===== src/rtl/wb_arbiter_pkg.sv =====
// wb_arbiter_pkg: shared types for the writeback arbiter.
//   ROB_W / PHYS_W : ROB index and physical register index widths.
//   wb_src_e       : writeback source index (ALU=0, BRU=1, LSU=2).
//   fu_wb_t        : one merged writeback packet for ROB, PRF and RS wakeup.
//   next_src       : round-robin successor of a source, modulo 3.
package wb_arbiter_pkg;

    localparam int ROB_W  = 6;
    localparam int PHYS_W = 7;

    typedef enum logic [1:0] {
        SRC_ALU = 2'd0,
        SRC_BRU = 2'd1,
        SRC_LSU = 2'd2
    } wb_src_e;

    typedef struct packed {
        logic [ROB_W-1:0]  rob_idx;
        logic [PHYS_W-1:0] prd_new;
        logic [31:0]       data;
        logic              data_valid;     // result writes a destination register
        logic [1:0]        epoch;
        logic [31:0]       pc;
        logic              act_taken;      // BRU sideband, zero for ALU/LSU packets
        logic              mispredict;
        logic              redirect_valid;
        logic [31:0]       redirect_pc;
    } fu_wb_t;

    function automatic wb_src_e next_src(input wb_src_e s);
        case (s)
            SRC_ALU: next_src = SRC_BRU;
            SRC_BRU: next_src = SRC_LSU;
            default: next_src = SRC_ALU;
        endcase
    endfunction

endpackage


===== src/rtl/wb_arbiter_rr_arb3.sv =====
// rr_arb3: combinational 3-way round-robin grant.
//   req [2:0] : request vector, bit i = source i.
//   ptr [1:0] : highest-priority source this cycle (0..2).
//   gnt [2:0] : one-hot grant, the first requester at or after ptr (wrapping).
module rr_arb3 (
    input  logic [2:0] req,
    input  logic [1:0] ptr,
    output logic [2:0] gnt
);

    always_comb begin
        gnt = 3'b000;
        case (ptr)
            2'd1: begin
                if      (req[1]) gnt = 3'b010;
                else if (req[2]) gnt = 3'b100;
                else if (req[0]) gnt = 3'b001;
            end
            2'd2: begin
                if      (req[2]) gnt = 3'b100;
                else if (req[0]) gnt = 3'b001;
                else if (req[1]) gnt = 3'b010;
            end
            default: begin
                if      (req[0]) gnt = 3'b001;
                else if (req[1]) gnt = 3'b010;
                else if (req[2]) gnt = 3'b100;
            end
        endcase
    end

endmodule


===== src/rtl/wb_arbiter.sv =====
// wb_arbiter: merges the ALU, BRU and LSU writeback streams into one
// registered fu_wb_t packet per cycle, with round-robin fairness, BRU
// branch sideband and stale-epoch discard.
//   clk, rst_n                    : clock, asynchronous active-low reset.
//   {alu,bru,lsu}_wb_*            : source packet (valid/ready + payload).
//   bru_act_taken .. redirect_pc  : BRU sideband, qualified by bru_wb_valid.
//   flush_valid                   : full flush, drops the buffered packet.
//   recover_valid/recover_epoch   : mispredict recovery, new current epoch.
//   wb_valid/wb_ready/wb_pkt      : registered output towards ROB/PRF/RS.
//
// Handshake: a transfer happens on a rising edge where valid and ready are
// both high. Sources hold their packet stable until ready; ready may depend
// combinationally on valid. wb_pkt is held stable while wb_valid && !wb_ready.
module wb_arbiter
    import wb_arbiter_pkg::*;
#(
    parameter int ROB_W  = wb_arbiter_pkg::ROB_W,
    parameter int PHYS_W = wb_arbiter_pkg::PHYS_W
) (
    input  logic              clk,
    input  logic              rst_n,

    input  logic              alu_wb_valid,
    output logic              alu_wb_ready,
    input  logic [ROB_W-1:0]  alu_wb_rob_idx,
    input  logic [PHYS_W-1:0] alu_wb_prd_new,
    input  logic [31:0]       alu_wb_data,
    input  logic [1:0]        alu_wb_epoch,
    input  logic              alu_wb_uses_rd,
    input  logic [31:0]       alu_wb_pc,

    input  logic              bru_wb_valid,
    output logic              bru_wb_ready,
    input  logic [ROB_W-1:0]  bru_wb_rob_idx,
    input  logic [PHYS_W-1:0] bru_wb_prd_new,
    input  logic [31:0]       bru_wb_data,
    input  logic [1:0]        bru_wb_epoch,
    input  logic              bru_wb_uses_rd,
    input  logic [31:0]       bru_wb_pc,

    input  logic              lsu_wb_valid,
    output logic              lsu_wb_ready,
    input  logic [ROB_W-1:0]  lsu_wb_rob_idx,
    input  logic [PHYS_W-1:0] lsu_wb_prd_new,
    input  logic [31:0]       lsu_wb_data,
    input  logic [1:0]        lsu_wb_epoch,
    input  logic              lsu_wb_uses_rd,
    input  logic [31:0]       lsu_wb_pc,

    input  logic              bru_act_taken,
    input  logic              bru_mispredict,
    input  logic              bru_redirect_valid,
    input  logic [31:0]       bru_redirect_pc,

    input  logic              flush_valid,
    input  logic              recover_valid,
    input  logic [1:0]        recover_epoch,

    output logic              wb_valid,
    input  logic              wb_ready,
    output fu_wb_t            wb_pkt
);

    logic [2:0] src_v;
    logic [2:0] stale;
    logic [2:0] req;
    logic [2:0] gnt;
    logic [2:0] src_ready;
    fu_wb_t     src_pkt [3];
    fu_wb_t     sel_pkt;
    wb_src_e    gnt_src;

    logic       out_v;
    fu_wb_t     out_pkt;
    wb_src_e    rr_ptr;
    logic [1:0] cur_epoch;
    logic [1:0] eff_epoch;
    logic       cap_ok;
    logic       cap;

    assign src_v = {lsu_wb_valid, bru_wb_valid, alu_wb_valid};

    // Per-source packets; only the BRU packet carries branch sideband.
    always_comb begin
        src_pkt[0]            = '0;
        src_pkt[0].rob_idx    = alu_wb_rob_idx;
        src_pkt[0].prd_new    = alu_wb_prd_new;
        src_pkt[0].data       = alu_wb_data;
        src_pkt[0].data_valid = alu_wb_uses_rd;
        src_pkt[0].epoch      = alu_wb_epoch;
        src_pkt[0].pc         = alu_wb_pc;

        src_pkt[1]                = '0;
        src_pkt[1].rob_idx        = bru_wb_rob_idx;
        src_pkt[1].prd_new        = bru_wb_prd_new;
        src_pkt[1].data           = bru_wb_data;
        src_pkt[1].data_valid     = bru_wb_uses_rd;
        src_pkt[1].epoch          = bru_wb_epoch;
        src_pkt[1].pc             = bru_wb_pc;
        src_pkt[1].act_taken      = bru_act_taken;
        src_pkt[1].mispredict     = bru_mispredict;
        src_pkt[1].redirect_valid = bru_redirect_valid;
        src_pkt[1].redirect_pc    = bru_redirect_pc;

        src_pkt[2]            = '0;
        src_pkt[2].rob_idx    = lsu_wb_rob_idx;
        src_pkt[2].prd_new    = lsu_wb_prd_new;
        src_pkt[2].data       = lsu_wb_data;
        src_pkt[2].data_valid = lsu_wb_uses_rd;
        src_pkt[2].epoch      = lsu_wb_epoch;
        src_pkt[2].pc         = lsu_wb_pc;
    end

    // During recovery the incoming epoch is already the current one, so a
    // packet from the new epoch can be granted in the recovery cycle itself.
    assign eff_epoch = recover_valid ? recover_epoch : cur_epoch;

    always_comb begin
        stale = '0;
        for (int i = 0; i < 3; i++) begin
            stale[i] = src_v[i] & (src_pkt[i].epoch != eff_epoch);
        end
    end

    assign req = src_v & ~stale;

    rr_arb3 u_rr_arb3 (
        .req (req),
        .ptr (rr_ptr),
        .gnt (gnt)
    );

    assign cap_ok = ~out_v | wb_ready;
    assign cap    = ~flush_valid & cap_ok & (|req);

    // Stale packets are sunk without a grant, even when the output is full.
    assign src_ready = {3{rst_n & ~flush_valid}} & (stale | (gnt & {3{cap_ok}}));

    assign alu_wb_ready = src_ready[0];
    assign bru_wb_ready = src_ready[1];
    assign lsu_wb_ready = src_ready[2];

    always_comb begin
        sel_pkt = '0;
        gnt_src = SRC_ALU;
        if (gnt[1]) begin
            sel_pkt = src_pkt[1];
            gnt_src = SRC_BRU;
        end else if (gnt[2]) begin
            sel_pkt = src_pkt[2];
            gnt_src = SRC_LSU;
        end else if (gnt[0]) begin
            sel_pkt = src_pkt[0];
            gnt_src = SRC_ALU;
        end
    end

    always_ff @(posedge clk or negedge rst_n) begin
        if (!rst_n) begin
            out_v     <= 1'b0;
            out_pkt   <= '0;
            rr_ptr    <= SRC_ALU;
            cur_epoch <= 2'd0;
        end else begin
            if (recover_valid) begin
                cur_epoch <= recover_epoch;
            end
            if (flush_valid) begin
                out_v <= 1'b0;
            end else if (cap) begin
                out_v   <= 1'b1;
                out_pkt <= sel_pkt;
                rr_ptr  <= next_src(gnt_src);
            end else if (wb_ready && out_v) begin
                out_v <= 1'b0;
            end else if (recover_valid && (out_pkt.epoch != recover_epoch)) begin
                out_v <= 1'b0;
            end
        end
    end

    assign wb_valid = out_v;
    assign wb_pkt   = out_pkt;

endmodule


===== config.mk =====
export PLATFORM = ihp-sg13g2
export DESIGN_NAME = wb_arbiter
export DESIGN_NICKNAME = d
export VERILOG_FILES = /design/src/rtl/wb_arbiter_pkg.sv /design/src/rtl/wb_arbiter_rr_arb3.sv /design/src/rtl/wb_arbiter.sv
export SDC_FILE = /design/constraint.sdc
export NUM_CORES = 1
export LEC_CHECK = 0
export ABC_AREA = 1
export BUFFER_PORTS_ARGS = -buffer_cell sg13g2_buf_4
export CORE_MARGIN = 17
export CORE_UTILIZATION = 49
export DETAILED_ROUTE_END_ITERATION = 10
export PLACE_DENSITY = 0.91
export SYNTH_ARGS = -nofsm -noshare
export SYNTH_HDL_FRONTEND = slang
export SYNTH_SLANG_ARGS = --single-unit

===== constraint.sdc =====
create_clock -name clk -period 1.8 [get_ports clk]
set_input_delay 0.09 -clock clk [delete_from_list [all_inputs] [get_ports clk]]
set_output_delay 0.09 -clock clk [all_outputs]
set_load 0.03 [all_outputs]

* Word-level counts from Yosys, hierarchy flattened
Index checks and enable logic that the tools add are counted.
** Word-level totals
- Output and inout bits :: 119
- Logic and storage cells :: 61
- Flip-flop bits (word level) :: 120
** Operators by class
- Bitwise gates (word level) :: 14
- Equal/unequal tests :: 7
- Mux-type cells :: 21
- Reductions and logical operators :: 6
** Operators with widths (number)
- 2-to-1 mux 115 bit :: 3
- 2-to-1 mux 3 bit :: 7
- bitwise AND 3 bit :: 3
- 2-to-1 mux 2 bit :: 4
- inequality test 2 bit :: 4
- bitwise AND 1 bit :: 6
- case mux 3 bit (2 select lines) :: 1
- 2-to-1 mux 1 bit :: 5
- equality test 2 x 1 -> 1 bit (second input constant) :: 2
- case mux 2 bit (2 select lines) :: 1
- nonzero test 4 bit :: 1
- inverter 3 bit :: 1
- bitwise OR 3 bit :: 1
- OR reduction 3 bit :: 1
- equality test 2 bit (second input constant) :: 1
- logical AND 1 bit :: 2
- logical NOT 2 bit :: 1
- inverter 1 bit :: 2
- AND reduction 2 bit :: 1
- bitwise OR 1 bit :: 1

* Logic depth before layout (Yosys ltp)
Gate-level depths: netlist of the first run.
- Depth in word-level cells :: 13
- Depth in mapped cells :: 17
- Depth with buffers taken out :: 13

* Hierarchy
From an unflattened synthesis of the first run, not the netlist that was laid out.
** Unflattened totals
- Cells, all modules :: 930
- Area total of the unflattened synthesis :: 12567.1 um2
** Modules (own cells, without submodules)
- wb_arbiter :: instances 1, seq. area each 5878.7 um2, area each 12425.6 um2, cells an instance 914
- rr_arb3 :: instances 1, seq. area each 0.0 um2, area each 141.5 um2, cells an instance 16

* Least setup slack after synthesis of the first run
OpenSTA, ideal clock, no wires.
- Path kind :: flip-flop to flip-flop
- Start point :: register cur_epoch[0]
- End point :: register out_pkt, in the netlist wb_pkt[103]
- Setup slack :: 534 ps
- Required time :: 1681 ps
- Arrival time :: 1147 ps
- Cell stages (with the launch flop) :: 16
- Path buffers :: 4
- Cells stage by stage :: dfrbpq_1 -> nand2_1 -> nand2_2 -> xnor2_1 -> nand2_1 -> nor2_1 -> buf_4 -> nor2_1 -> nor2b_2 -> buf_8 -> inv_4 -> buf_8 -> buf_16 -> nor2_2 -> nor2b_2 -> nor2_1
** On the way
- Word-level cells in the longest chain between the ends :: 12
** RTL lines
- start: declaration :: RTL line wb_arbiter.sv:76 : logic [1:0] cur_epoch;
- start signal: assignment :: RTL line wb_arbiter.sv:166 : cur_epoch <= recover_epoch;
- 2-to-1 mux 2 bit *
- named net eff_epoch[0] :: RTL line wb_arbiter.sv:77 : logic [1:0] eff_epoch;
- inequality test 2 bit :: RTL line wb_arbiter.sv:121 : stale[i] = src_v[i] & (src_pkt[i].epoch != eff_epoch);
- bitwise AND 1 bit :: RTL line wb_arbiter.sv:121
- inverter 3 bit * :: RTL line wb_arbiter.sv:125 : assign req = src_v & ~stale;
- bitwise AND 3 bit * :: RTL line wb_arbiter.sv:125
- 2-to-1 mux 1 bit :: RTL line wb_arbiter_rr_arb3.sv:17 : else if (req[0]) gnt = 3'b001;
- 2-to-1 mux 3 bit :: RTL line wb_arbiter_rr_arb3.sv:16 : else if (req[2]) gnt = 3'b100;
- 2-to-1 mux 3 bit :: RTL line wb_arbiter_rr_arb3.sv:15 : if (req[1]) gnt = 3'b010;
- case mux 3 bit (2 select lines) :: RTL line wb_arbiter_rr_arb3.sv:13 : case (ptr)
- 2-to-1 mux 115 bit :: RTL line wb_arbiter.sv:152 : end else if (gnt[0]) begin
- 2-to-1 mux 115 bit :: RTL line wb_arbiter.sv:149 : end else if (gnt[2]) begin
- 2-to-1 mux 115 bit :: RTL line wb_arbiter.sv:146 : if (gnt[1]) begin
- end signal: assignment :: RTL line wb_arbiter.sv:172 : out_pkt <= sel_pkt;
- end: declaration :: RTL line wb_arbiter.sv:74 : fu_wb_t out_pkt;
The timed path passes the listed nets; every way through them passes the cells marked *.
A chain may end at the register's enable or synchronous reset.

* Final worst setup path of the first run
- Start point :: input port recover_epoch[0]
- End point :: register out_pkt, in the netlist wb_pkt[41]
** On the way
- Word-level cells in the longest chain between the ends :: 12
** RTL lines
- start: declaration :: RTL line wb_arbiter.sv:57 : input logic [1:0] recover_epoch,
- 2-to-1 mux 2 bit *
- named net eff_epoch[0] :: RTL line wb_arbiter.sv:77
- inequality test 2 bit :: RTL line wb_arbiter.sv:121
- bitwise AND 1 bit :: RTL line wb_arbiter.sv:121
- inverter 3 bit * :: RTL line wb_arbiter.sv:125
- bitwise AND 3 bit * :: RTL line wb_arbiter.sv:125
- 2-to-1 mux 1 bit :: RTL line wb_arbiter_rr_arb3.sv:17
- 2-to-1 mux 3 bit :: RTL line wb_arbiter_rr_arb3.sv:16
- 2-to-1 mux 3 bit :: RTL line wb_arbiter_rr_arb3.sv:15
- case mux 3 bit (2 select lines) :: RTL line wb_arbiter_rr_arb3.sv:13
- 2-to-1 mux 115 bit :: RTL line wb_arbiter.sv:152
- 2-to-1 mux 115 bit :: RTL line wb_arbiter.sv:149
- 2-to-1 mux 115 bit :: RTL line wb_arbiter.sv:146
Marked as above.

==> results of run 1 <==
per-layer routing:
layer   routed length, um  global-route usage  up-vias  share of wire
Metal4              11840             0.05244       51           0.18
Metal3              24680              0.2686     1334           0.38
Metal1                  -                   -     4681              -
Metal2              28450              0.5174     5373           0.44
Metal5                379                   0        -         0.0058
through the flow:
| step | cells | worst slack (ns) | hold slack (ns) |
|---|---|---|---|
| after CTS | 1701 | 0.05447 | 0.0008361 |
| after global routing | 1712 | -0.1308 | 0.006544 |
| final | 1712 | -0.1385 | 0.01837 |
| after floorplan | 1009 | 0.5339 | 0.1870 |
| after global placement | 1473 | 0.2418 | 0.2640 |
| after detailed placement | 1473 | 0.1023 | 0.2649 |
worst paths after layout:
kind	startpoint	end	slack (ns)	cells past startpoint
min reg2reg	wb_pkt[27]	wb_pkt[27]	0.31	2
max	recover_epoch[0]	wb_pkt[41]	-0.14	15
max reg2reg	rr_ptr[1]	wb_pkt[61]	-0.11	12
max in group asynchronous	rst_n	wb_pkt[90]	1.13	4
min in group asynchronous	rst_n	wb_pkt[38]	0.12	2
min	alu_wb_prd_new[2]	wb_pkt[104]	0.02	5
state kept, by name, summed over array words and instances (netlist names):
signal / flops
wb_pkt: 115
wb_valid: 1
rr_ptr: 2
cur_epoch: 2
layout make-up:
class | instances | share of cell area
Clock buffer | 49 | 0.06297
Clock inverter | 8 | 0.001823
Inverter | 95 | 0.02271
Multi-Input combinational cell | 725 | 0.2527
Sequential cell | 120 | 0.2461
Timing Repair Buffer | 715 | 0.4137
what timing repair did:
item,in CTS,in global routing
setup buffers,0,13
resized for setup,1,45
hold buffers,171,0
endpoints found under the hold margin,95,0
pin swaps,0,10
setup endpoints to repair,1,115
critical path, delay by kind of cell:
kind | cells | cell delay, ns
xor+xnor | 1 | 0.17
simple gates | 9 | 1.03
buf+inv | 5 | 0.90
layout by cell type (no fill, tap or decap), types with 16 or more instances in the layout:
master,count
buf_4,417
nor2_1,197
dlygate4sd3_1,169
nand3_1,168
nand2_1,166
dfrbpq_1,120
inv_1,99
buf_1,96
o21ai_1,81
nor2b_1,46
buf_8,38
buf_2,28
nand2b_1,19
buf_16,16
logic make-up after synthesis:
group | count (synthesis) | share of synthesized area
simple gates | 637 | 0.3920
buf+inv | 164 | 0.1008
xor+xnor | 5 | 0.005491
flops | 120 | 0.4448
compound gates | 83 | 0.05697
power groups by stage:
stage	registers [mW]	clock network, mW	logic [mW]
final	5.09	3.84	4.00
after global routing	5.12	3.96	4.16
after CTS	5.00	3.72	3.67
after detailed placement	5.00	0	3.38
after global placement	4.98	0	3.30
after floorplan	5.65	0	0.957
==> run_results.csv, run 1 <==
group,metric,value,unit
floorplan,num_rows,42,
worst_setup_path,critPathLaunchType,"input pin",
route,ant_nets,0,
synth,synth_warnings,1,
power_and_ir_drop,comb_power_share,0.310,
synth,yosysTopAreaCell,"dfrbpq_1",
layout,drive_gt1_frac,0.3131,
sta,drv_fanout,1,
power_and_ir_drop,power.density,541.3,mW/mm2
worst_setup_path,worstPathRequired,2.05,ns
sta,hold_violations,0,
synth,synth_area_leaders,"dfrbpq_1 44%, nand3_1 12%, nor2_1 11%, nand2_1 9.5%, o21ai_1 5.6%",
route,vias,11440,
synth,syn_avg_cell_area,13.10,um2
power_and_ir_drop,max-vdd-ir-drop,11.27,mV
worst_setup_path,cp.arrival,2.19,ns
route,wl_per_cell,38.17,um
floorplan,pin_count,404,
synth,synth_fp_nets,1294,
run_status,violations,"max-fanout violations, negative setup slack",
global_routing,grt_pass1_wl,87130,um
flow_run,cap_violations,0,
clock_tree,root_buffer,"buf_8",
run_status,status,"finished, violations left",
worst_setup_path,worstPathMaxFanout,8,
sta,max_slew.worst_pin.slew,0.2901,ns
worst_setup_path,crit_path_top_delay_cell,"dlygate4sd3_1",
place,dp_hpwl,35250,um
synth,netlist_area,0.01322,mm2
global_routing,antenna_found_initial,0,
layout,area_growth,80.73,%
clock_tree,cts_sinks,120,
route,drc,0,
synth,synth-main-ff-cell,"dfrbpq_1",
synth,ys_seq_area_frac,0.4448,
place,routabilityCongestion,0.6280,
clock_tree,clk_pin_slew,0.03,ns
power_and_ir_drop,seqPwrFrac,0.393,
sta,rsz0062_at_grt,"yes",
route,wl,65350,um
sta,slew_viol_final,0,
worst_setup_path,cpMostUsedCell,"nand2_1",
global_routing,grt_max_degree,17,
layout,multi_input_area,0.006035,mm2
floorplan,num_tap_cells,0,
worst_setup_path,crit_path_end_kind,"flop",
clock_tree,numCtsBuffers,49,
sta,final.setup.tns,-2.051,ns
floorplan,dieArea,0.03930,mm2
route,first_pass_iters,5,
synth,synth-seq-cells,120,
clock_tree,cts_tree,"done",
synth,synth_most_common_cell,"nor2_1",
global_routing,grt_util_all_layers,0.2011,
place,dpl_cell_area,0.01929,mm2
synth,synthCells,1009,
floorplan,core_area,0.02599,mm2
sta,relSlewSlack,0.8843,
layout,ff_latch_area,0.005879,mm2
clock_tree,h-tree-depth,5,
sta,final.period_utilization,1.077,
synth,ys_types,25,
worst_setup_path,slowest_delay,0.38,ns
layout,utilization,0.9191,
layout,final_area,0.02388,mm2
place,io_buffers,403,
power_and_ir_drop,p_leak,464.2,nW
synth,ys_top_cells_by_count,"198 x nor2_1, 173 x nand2_1, 168 x nand3_1",
power_and_ir_drop,p_switching,3.808,mW
floorplan,initial_core_util,0.5086,
layout,fillers,570,
sta,fmax,515.9,MHz
synth,yosys.area.top_type_share,0.4448,
floorplan,die_h,198.2,um
worst_setup_path,path_cells,"dlygate4sd3_1, buf_4, nand2_1, nand2_2, xnor2_1, nand2_1, nor2_2, nor2_1, nor2b_2, buf_8, buf_2, buf_4, nand2_1, nor2_1, nor2b_1",
global_routing,grt_pass1_vias,10530,
global_routing,gr-total-overflow,0,
power_and_ir_drop,p_int,9.121,mW
clock_tree,clk_latency,0.37,ns
min_path,hold_class,"in -> reg",
sta,setup_ws,-0.1385,ns
clock_tree,cts_buffer_depth,3,
route,via_per_inst,6.682,
floorplan,die_width,198.2,um
power_and_ir_drop,p_sw_frac,0.2946,
layout,finalNetCount,1991,
route,drtIter0Drc,1268,
layout,num_antenna_cells,0,
sta,skew,0.006796,ns
worst_setup_path,critical_path_class,"in -> reg",
power_and_ir_drop,pwr-share-clk,0.297,
power_and_ir_drop,finalPower,12.93,mW
sta,post-route-min-period,1.939,ns
sta,finalSetupViolCount,47,
No activity file was read; power rests on OpenSTA's default activity.
==> run 2, diff against run 1 <==
--- a/config.mk
+++ b/config.mk
@@ -10,6 +10,7 @@
 export CORE_MARGIN = 17
 export CORE_UTILIZATION = 49
 export DETAILED_ROUTE_END_ITERATION = 10
+export HOLD_SLACK_MARGIN = 0.15
 export PLACE_DENSITY = 0.91
 export SYNTH_ARGS = -nofsm -noshare
 export SYNTH_HDL_FRONTEND = slang
==> run 2 against run 1 <==
Net effect:
- the flow now stops in clock tree synthesis
- synthesized area unchanged
- synthesized cell count is the same
==> run_results.csv, run 2 <==
group,metric,value,unit
synth,synth_most_common_cell,"nor2_1",
synth,ys_types,25,
place,dp_hpwl,35250,um
clock_tree,h-tree-depth,5,
clock_tree,numCtsBuffers,49,
clock_tree,postCtsSetupRepairBufs,0,
clock_tree,hold_buffers,282,
synth,synth_warnings,1,
place,routabilityCongestion,0.6280,
synth,ys_seq_area_frac,0.4448,
run_status,status,"did not finish",
place,io_buffers,403,
floorplan,num_rows,42,
synth,synth_area_leaders,"dfrbpq_1 44%, nand3_1 12%, nor2_1 11%, nand2_1 9.5%, o21ai_1 5.6%",
synth,synth-main-ff-cell,"dfrbpq_1",
floorplan,initial_core_util,0.5086,
synth,ys_top_cells_by_count,"198 x nor2_1, 173 x nand2_1, 168 x nand3_1",
synth,syn_avg_cell_area,13.10,um2
synth,yosysTopAreaCell,"dfrbpq_1",
clock_tree,root_buffer,"buf_8",
floorplan,die_width,198.2,um
synth,yosys.area.top_type_share,0.4448,
synth,synthCells,1009,
synth,synth_fp_nets,1294,
run_status,haltStage,"clock tree synthesis",
synth,netlist_area,0.01322,mm2
floorplan,die_h,198.2,um
clock_tree,cts_sinks,120,
clock_tree,cts_resized,1,
clock_tree,cts_buffer_depth,3,
floorplan,pin_count,404,
run_status,firstError,"[ERROR DPL-0033] detailed placement checks failed during check placement.",
synth,synth-seq-cells,120,
[run 2: cell counts after synthesis]
No cell type changed its count.
[run 2: kinds of logic after synthesis]
group	count (synthesis)	synth area share
AOI/OAI and AO/OA	83	0.05697
xor gates and xnor gates	5	0.005491
and+or+nand+nor	637	0.3920
buffers and inverters	164	0.1008
DFF	120	0.4448
[run 2: through the flow]
step | util | setup WS [ns] | instance area [um2] | std cells | hold slack [ns]
floorplan | - | 0.5339 | 13220 | 1009 | 0.1870
global placement | 0.7425 | 0.2418 | 19290 | 1473 | 0.2640
detailed placement | 0.7425 | 0.1023 | 19290 | 1473 | 0.2649
==> run 3, diff against run 2 <==
--- a/config.mk
+++ b/config.mk
@@ -8,10 +8,9 @@
 export ABC_AREA = 1
 export BUFFER_PORTS_ARGS = -buffer_cell sg13g2_buf_4
 export CORE_MARGIN = 17
-export CORE_UTILIZATION = 49
+export CORE_UTILIZATION = 40
 export DETAILED_ROUTE_END_ITERATION = 10
-export HOLD_SLACK_MARGIN = 0.15
-export PLACE_DENSITY = 0.91
+export PLACE_DENSITY_LB_ADDON = 0.15
 export SYNTH_ARGS = -nofsm -noshare
 export SYNTH_HDL_FRONTEND = slang
 export SYNTH_SLANG_ARGS = --single-unit
==> run 3 against run 2 <==
Net effect:
- the flow now finishes, with violations (max-fanout violations)
==> run_results.csv, run 3 (same netlist as run 1, synthesis figures left out) <==
group,metric,value,unit
worst_setup_path,path_cells,"dlygate4sd3_1, buf_4, nand2_1, nand2_2, xnor2_1, nand3_1, buf_1, nand2_1, nor2_1, nor2b_2, buf_2, buf_2, buf_1, nand2_1, nor2_1, nor2b_1",
place,routabilityCongestion,0.6063,
place,dp_hpwl,34780,um
layout,final_area,0.02459,mm2
route,first_pass_iters,4,
power_and_ir_drop,finalPower,12.46,mW
layout,drive_gt1_frac,0.2957,
layout,utilization,0.7627,
route,dr_wl_metal4,3283,um
route,wl_metal2,25850,um
global_routing,grt_pass1_vias,9831,
worst_setup_path,slowest_delay,0.38,ns
clock_tree,cts_tree,"done",
sta,max_slew.worst_pin.slew,0.2301,ns
clock_tree,clk_pin_slew,0.02,ns
floorplan,dieArea,0.04656,mm2
power_and_ir_drop,comb_power_share,0.303,
power_and_ir_drop,max-vdd-ir-drop,5.478,mV
layout,most-common-layout-cells,"412 x buf_4, 213 x dlygate4sd3_1, 197 x nor2_1, 169 x nand2_1, 168 x nand3_1",
global_routing,gr-total-overflow,0,
clock_tree,numCtsBuffers,49,
clock_tree,root_buffer,"buf_8",
flow_run,cap_violations,0,
layout,largest_reg_flops,115,
sta,final.period_utilization,0.9844,
route,wl_per_cell,28.06,um
sta,setup_ws,0.02804,ns
clock_tree,h-tree-depth,5,
route,wl,49440,um
floorplan,die_width,215.8,um
run_status,violations,"max-fanout violations",
sta,hold_violations,0,
place,io_buffers,403,
global_routing,grt_max_degree,17,
place,dpl_cell_area,0.01938,mm2
sta,post-route-min-period,1.772,ns
worst_setup_path,critPathLaunchType,"input pin",
power_and_ir_drop,power.density,506.7,mW/mm2
clock_tree,cts_sinks,120,
power_and_ir_drop,pwr-share-clk,0.297,
floorplan,num_rows,47,
power_and_ir_drop,seqPwrFrac,0.401,
route,via_per_inst,5.496,
layout,final_common_cell,"buf_4",
clock_tree,clk_latency,0.37,ns
worst_setup_path,rrSetupSlack,0.05,ns
global_routing,grt_pass1_wl,71640,um
layout,finalNetCount,2041,
min_path,hold_class,"in -> reg",
worst_setup_path,cpMostUsedCell,"nand2_1",
floorplan,initial_core_util,0.4100,
worst_setup_path,critPathBufInv,6,
worst_setup_path,crit_path_top_delay_cell,"dlygate4sd3_1",
clock_tree,cts_buffer_depth,3,
route,ant_nets,0,
route,metal3_length,20300,um
power_and_ir_drop,p_int,9.164,mW
global_routing,grt_util_all_layers,0.1364,
power_and_ir_drop,p_sw_frac,0.2642,
worst_setup_path,cpLargestDelayFamily,"buffers and inverters",
route,drtIter0Drc,449,
power_and_ir_drop,p_leak,765.4,nW
power_and_ir_drop,p_switching,3.292,mW
sta,slew_viol_final,0,
global_routing,antenna_found_initial,0,
sta,finalSetupViolCount,0,
floorplan,core_area,0.03223,mm2
worst_setup_path,worstPathRequired,2.05,ns
sta,relSlewSlack,0.9082,
place,place_ws,0.007480,ns
worst_setup_path,critical_path_class,"in -> reg",
sta,fmax,564.3,MHz
floorplan,die_h,215.8,um
worst_setup_path,crit_path_end_kind,"flop",
route,top_layer,"Metal5",
sta,skew,0.005926,ns
worst_setup_path,cp.arrival,2.02,ns
route,vias,9684,
route,drc,0,
floorplan,pin_count,404,
run_status,status,"finished, violations left",
floorplan,num_tap_cells,0,
layout,area_growth,86.02,%
layout,num_antenna_cells,0,
layout,fillers,1313,
sta,rsz0062_at_grt,"yes",
worst_setup_path,worstPathMaxFanout,8,
sta,drv_fanout,1,
==> run 3: layout make-up <==
cell class                      count  area [um2]  share of cell area
Inverter                           95       535.2             0.02177
Clock buffer                       49        1504             0.06118
Multi-Input combinational cell    725        6031              0.2453
Clock inverter                      8       43.55            0.001771
Timing Repair Buffer              765       10590              0.4309
Sequential cell                   120        5879              0.2391
==> run 3: what timing repair did <==
item	4_1_cts	5_1_grt
setup buffers	0	10
pin swaps	0	9
gates resized for setup	1	19
endpoints found under the hold margin	108	1
hold buffers	213	1
endpoints found under the setup margin	1	97
==> run 3: final timing paths <==
| check | endpoint | depth (start not counted) | start |
|---|---|---|---|
| max | wb_pkt[38] | 16 | recover_epoch[0] |
| min | wb_pkt[110] | 5 | alu_wb_rob_idx[1] |
| max reg2reg | wb_pkt[68] | 14 | cur_epoch[1] |
| min reg2reg | wb_pkt[34] | 2 | wb_pkt[34] |
| max in group asynchronous | wb_pkt[24] | 5 | rst_n |
| min in group asynchronous | wb_pkt[3] | 2 | rst_n |
==> run 3: layer usage <==
layer / vias to the layer above / track usage
Metal5: - / 0
Metal1: 4780 / -
Metal3: 438 / 0.1994
Metal2: 4464 / 0.3551
Metal4: 2 / 0.008735
==> run 3: tightest hold or removal path: stages <==
cell,delay (ns)
buf_4,0.06
nand3_1,0.05
nand2_1,0.05
nor2b_1,0.06
nor2_1,0.04
==> run 3: power by group through the flow <==
stage,Combinational [mW],Sequential (mW),Clock [mW]
2_1_floorplan,0.957,5.65,0
3_3_place_gp,3.34,4.99,0
3_5_place_dp,3.36,5.01,0
4_1_cts,3.68,4.99,3.73
5_1_grt,3.99,5.05,3.88
6_report,3.77,4.99,3.70
==> run 3: per-stage QoR <==
stage	hold slack, ns	TNS [ns]	cells
after detailed placement	0.2677	0	1482
after CTS	0.0001102	0	1752
final	0.01661	0	1762
after floorplan	0.1870	0	1009
after global routing	0.009091	-0.8340	1762
after global placement	0.2642	0	1481
==> run 4, diff against run 3 <==
--- a/config.mk
+++ b/config.mk
@@ -7,8 +7,10 @@
 export LEC_CHECK = 0
 export ABC_AREA = 1
 export BUFFER_PORTS_ARGS = -buffer_cell sg13g2_buf_4
+export CELL_PAD_IN_SITES_DETAIL_PLACEMENT = 1
+export CELL_PAD_IN_SITES_GLOBAL_PLACEMENT = 2
 export CORE_MARGIN = 17
-export CORE_UTILIZATION = 40
+export CORE_UTILIZATION = 27
 export DETAILED_ROUTE_END_ITERATION = 10
 export PLACE_DENSITY_LB_ADDON = 0.15
 export SYNTH_ARGS = -nofsm -noshare
==> run 4 against run 3 <==
Net effect:
- the run still ends with max-fanout violations unresolved
- clock skew rose by 0.0087 ns
- final area is 0.92% higher
- first-iteration DRC count down 0.67%
- critical path depth is the same
- hold slack worse by 0.0090 ns
- die area up 40%
- sequential power about the same
- clock power grew 2%
- register-to-register slack better by 0.03 ns
- wire length rose by 6.1%
- global-route usage decreased by 3.1 points
- largest cell class unchanged
- highest routed layer is now Metal4
==> run_results.csv, run 4 (same netlist as run 1, synthesis figures left out) <==
group,metric,value,unit
run_status,status,"finished, violations left",
global_routing,grt_pass1_wl,77760,um
layout,final_area,0.02481,mm2
floorplan,dieArea,0.06515,mm2
worst_setup_path,crit_end,"wb_pkt[45]",
floorplan,pin_count,404,
sta,finalSetupViolCount,0,
power_and_ir_drop,max-vdd-ir-drop,9.119,mV
sta,drv_fanout,1,
worst_setup_path,critPathLaunchType,"input pin",
worst_setup_path,rr_worst_depth,14,
floorplan,num_tap_cells,0,
route,drtIter0Drc,446,
global_routing,grt_max_degree,17,
worst_setup_path,cpMostUsedCell,"nand2_1",
worst_setup_path,crit_path_top_delay_cell,"dlygate4sd3_1",
worst_setup_path,worstPathRequired,2.05,ns
route,drc,0,
clock_tree,cts_sinks,120,
sta,skew,0.01464,ns
sta,final.period_utilization,0.9673,
sta,fmax,574.4,MHz
global_routing,grt_util_metal2,0.2621,
global_routing,gr-total-overflow,0,
place,dp_hpwl,39920,um
route,via_per_inst,5.182,
floorplan,num_rows,58,
clock_tree,numCtsBuffers,49,
floorplan,die_h,255.2,um
min_path,hold_class,"in -> reg",
sta,post-route-min-period,1.741,ns
clock_tree,root_buffer,"buf_8",
route,wl,52470,um
run_status,violations,"max-fanout violations",
global_routing,grt_util_all_layers,0.1057,
worst_setup_path,crit_path_end_kind,"flop",
worst_setup_path,slowest_delay,0.38,ns
global_routing,use_metal4,0,
min_path,holdPathStages,5,
clock_tree,clk_latency,0.38,ns
worst_setup_path,reg2reg_from,"cur_epoch[0]",
worst_setup_path,cp-startpoint,"recover_epoch[0]",
layout,area_growth,87.74,%
layout,largest_reg_flops,115,
worst_setup_path,critical_path_class,"in -> reg",
place,place_inst,1488,
place,routabilityCongestion,0.5893,
sta,slew_viol_final,0,
layout,final_common_cell,"buf_4",
route,ant_nets,0,
route,vias,9219,
floorplan,initial_core_util,0.2730,
place,io_buffers,403,
clock_tree,clk_pin_slew,0.02,ns
global_routing,antenna_found_initial,0,
place,dpl_cell_area,0.01947,mm2
layout,drive_gt1_frac,0.2923,
route,wl_per_cell,29.49,um
layout,num_antenna_cells,0,
global_routing,grtUsagemetal3,0.1702,
worst_setup_path,reg2reg_to,"wb_pkt[45]",
sta,rsz0062_at_grt,"yes",
layout,fillers,3367,
clock_tree,h-tree-depth,5,
power_and_ir_drop,p_leak,1551,nW
power_and_ir_drop,finalPower,12.53,mW
layout,utilization,0.5126,
clock_tree,cts_tree,"done",
flow_run,cap_violations,0,
global_routing,grt_busiest_layer,"Metal2",
layout,fin_cells,1779,
sta,relSlewSlack,0.8838,
layout,finalNetCount,2058,
worst_setup_path,worstPathMaxFanout,8,
worst_setup_path,path_cells,"dlygate4sd3_1, buf_4, nand2_1, nand2_2, xnor2_1, nand3_1, buf_1, inv_1, nand3_1, buf_2, inv_4, buf_1, nand2_1, nand2_1, nor2_1, nor2b_1",
sta,max_slew.worst_pin.slew,0.2913,ns
worst_setup_path,rrSetupSlack,0.08,ns
worst_setup_path,cp.arrival,1.99,ns
power_and_ir_drop,power.density,505.0,mW/mm2
sta,hold_violations,0,
layout,most-common-layout-cells,"406 x buf_4, 226 x dlygate4sd3_1, 198 x nor2_1, 171 x nand2_1, 168 x nand3_1",
clock_tree,cts_buffer_depth,3,
route,first_pass_iters,4,
floorplan,core_area,0.04841,mm2
floorplan,die_width,255.2,um
global_routing,grt_pass1_vias,10310,
-- run 4: cell count changes in the layout (fill, tap and decap cells not counted), sizes merged --
cell,before,now
buf,601,605
dlygate4sd3,213,226
-- run 4: worst min-delay path by stage --
stage / from / slack, ns / to
after global routing: bru_wb_pc[21] / 0.001 / wb_pkt[56]
after detailed placement: bru_redirect_pc[15] / 0.27 / wb_pkt[15]
after global placement: bru_redirect_pc[18] / 0.27 / wb_pkt[18]
after CTS: alu_wb_pc[17] / 0.0002 / wb_pkt[52]
after floorplan: rst_n / 0.19 / cur_epoch[0]
final: alu_wb_pc[17] / 0.008 / wb_pkt[52]
-- run 4: metrics by stage --
stage          worst slack (ns)  hold slack [ns]  setup TNS, ns
3_5_place_dp             0.1180           0.2692              0
2_1_floorplan            0.5339           0.1870              0
4_1_cts                0.009687        0.0002080              0
5_1_grt                -0.05650         0.001166        -0.6487
6_report                0.05891         0.007630              0
3_3_place_gp             0.1025           0.2664              0
-- run 4: layout make-up --
class / count / area (um2) / share of cell area
timing repair buffer: 782 / 10830 / 0.4366
clock inverter: 8 / 43.55 / 0.001755
clock buffer: 49 / 1504 / 0.06062
sequential: 120 / 5879 / 0.2369
multi-input combinational: 725 / 6017 / 0.2425
inverter: 95 / 535.2 / 0.02157
-- run 4: critical path: cells and delay by family --
kind | cells | cell delay, ns
xor gates and xnor gates | 1 | 0.17
buffers and inverters | 7 | 1.01
and+or+nand+nor | 8 | 0.72
-- run 4: repair_timing --
item	in CTS	in global routing
hold buffers	220	7
setup endpoints to repair	1	53
setup buffers	0	9
cloned	0	0
pin swaps	0	8
resized for setup	0	9
hold endpoints to repair	113	7
-- run 4: per-layer routing --
layer / vias to the layer above / wire (um) / part of all wire
Metal2: 4286 / 28170 / 0.54
Metal4: 0 / 1004 / 0.019
Metal1: 4806 / - / -
Metal3: 127 / 23300 / 0.44
Metal5: - / 0 / 0
-- run 4: where the power goes --
group          switching, mW  total, mW  internal, mW
registers              0.306       4.98          4.68
clock network           1.12       3.77          2.64
logic                   1.92       3.78          1.86
total                   3.35       12.5          9.18
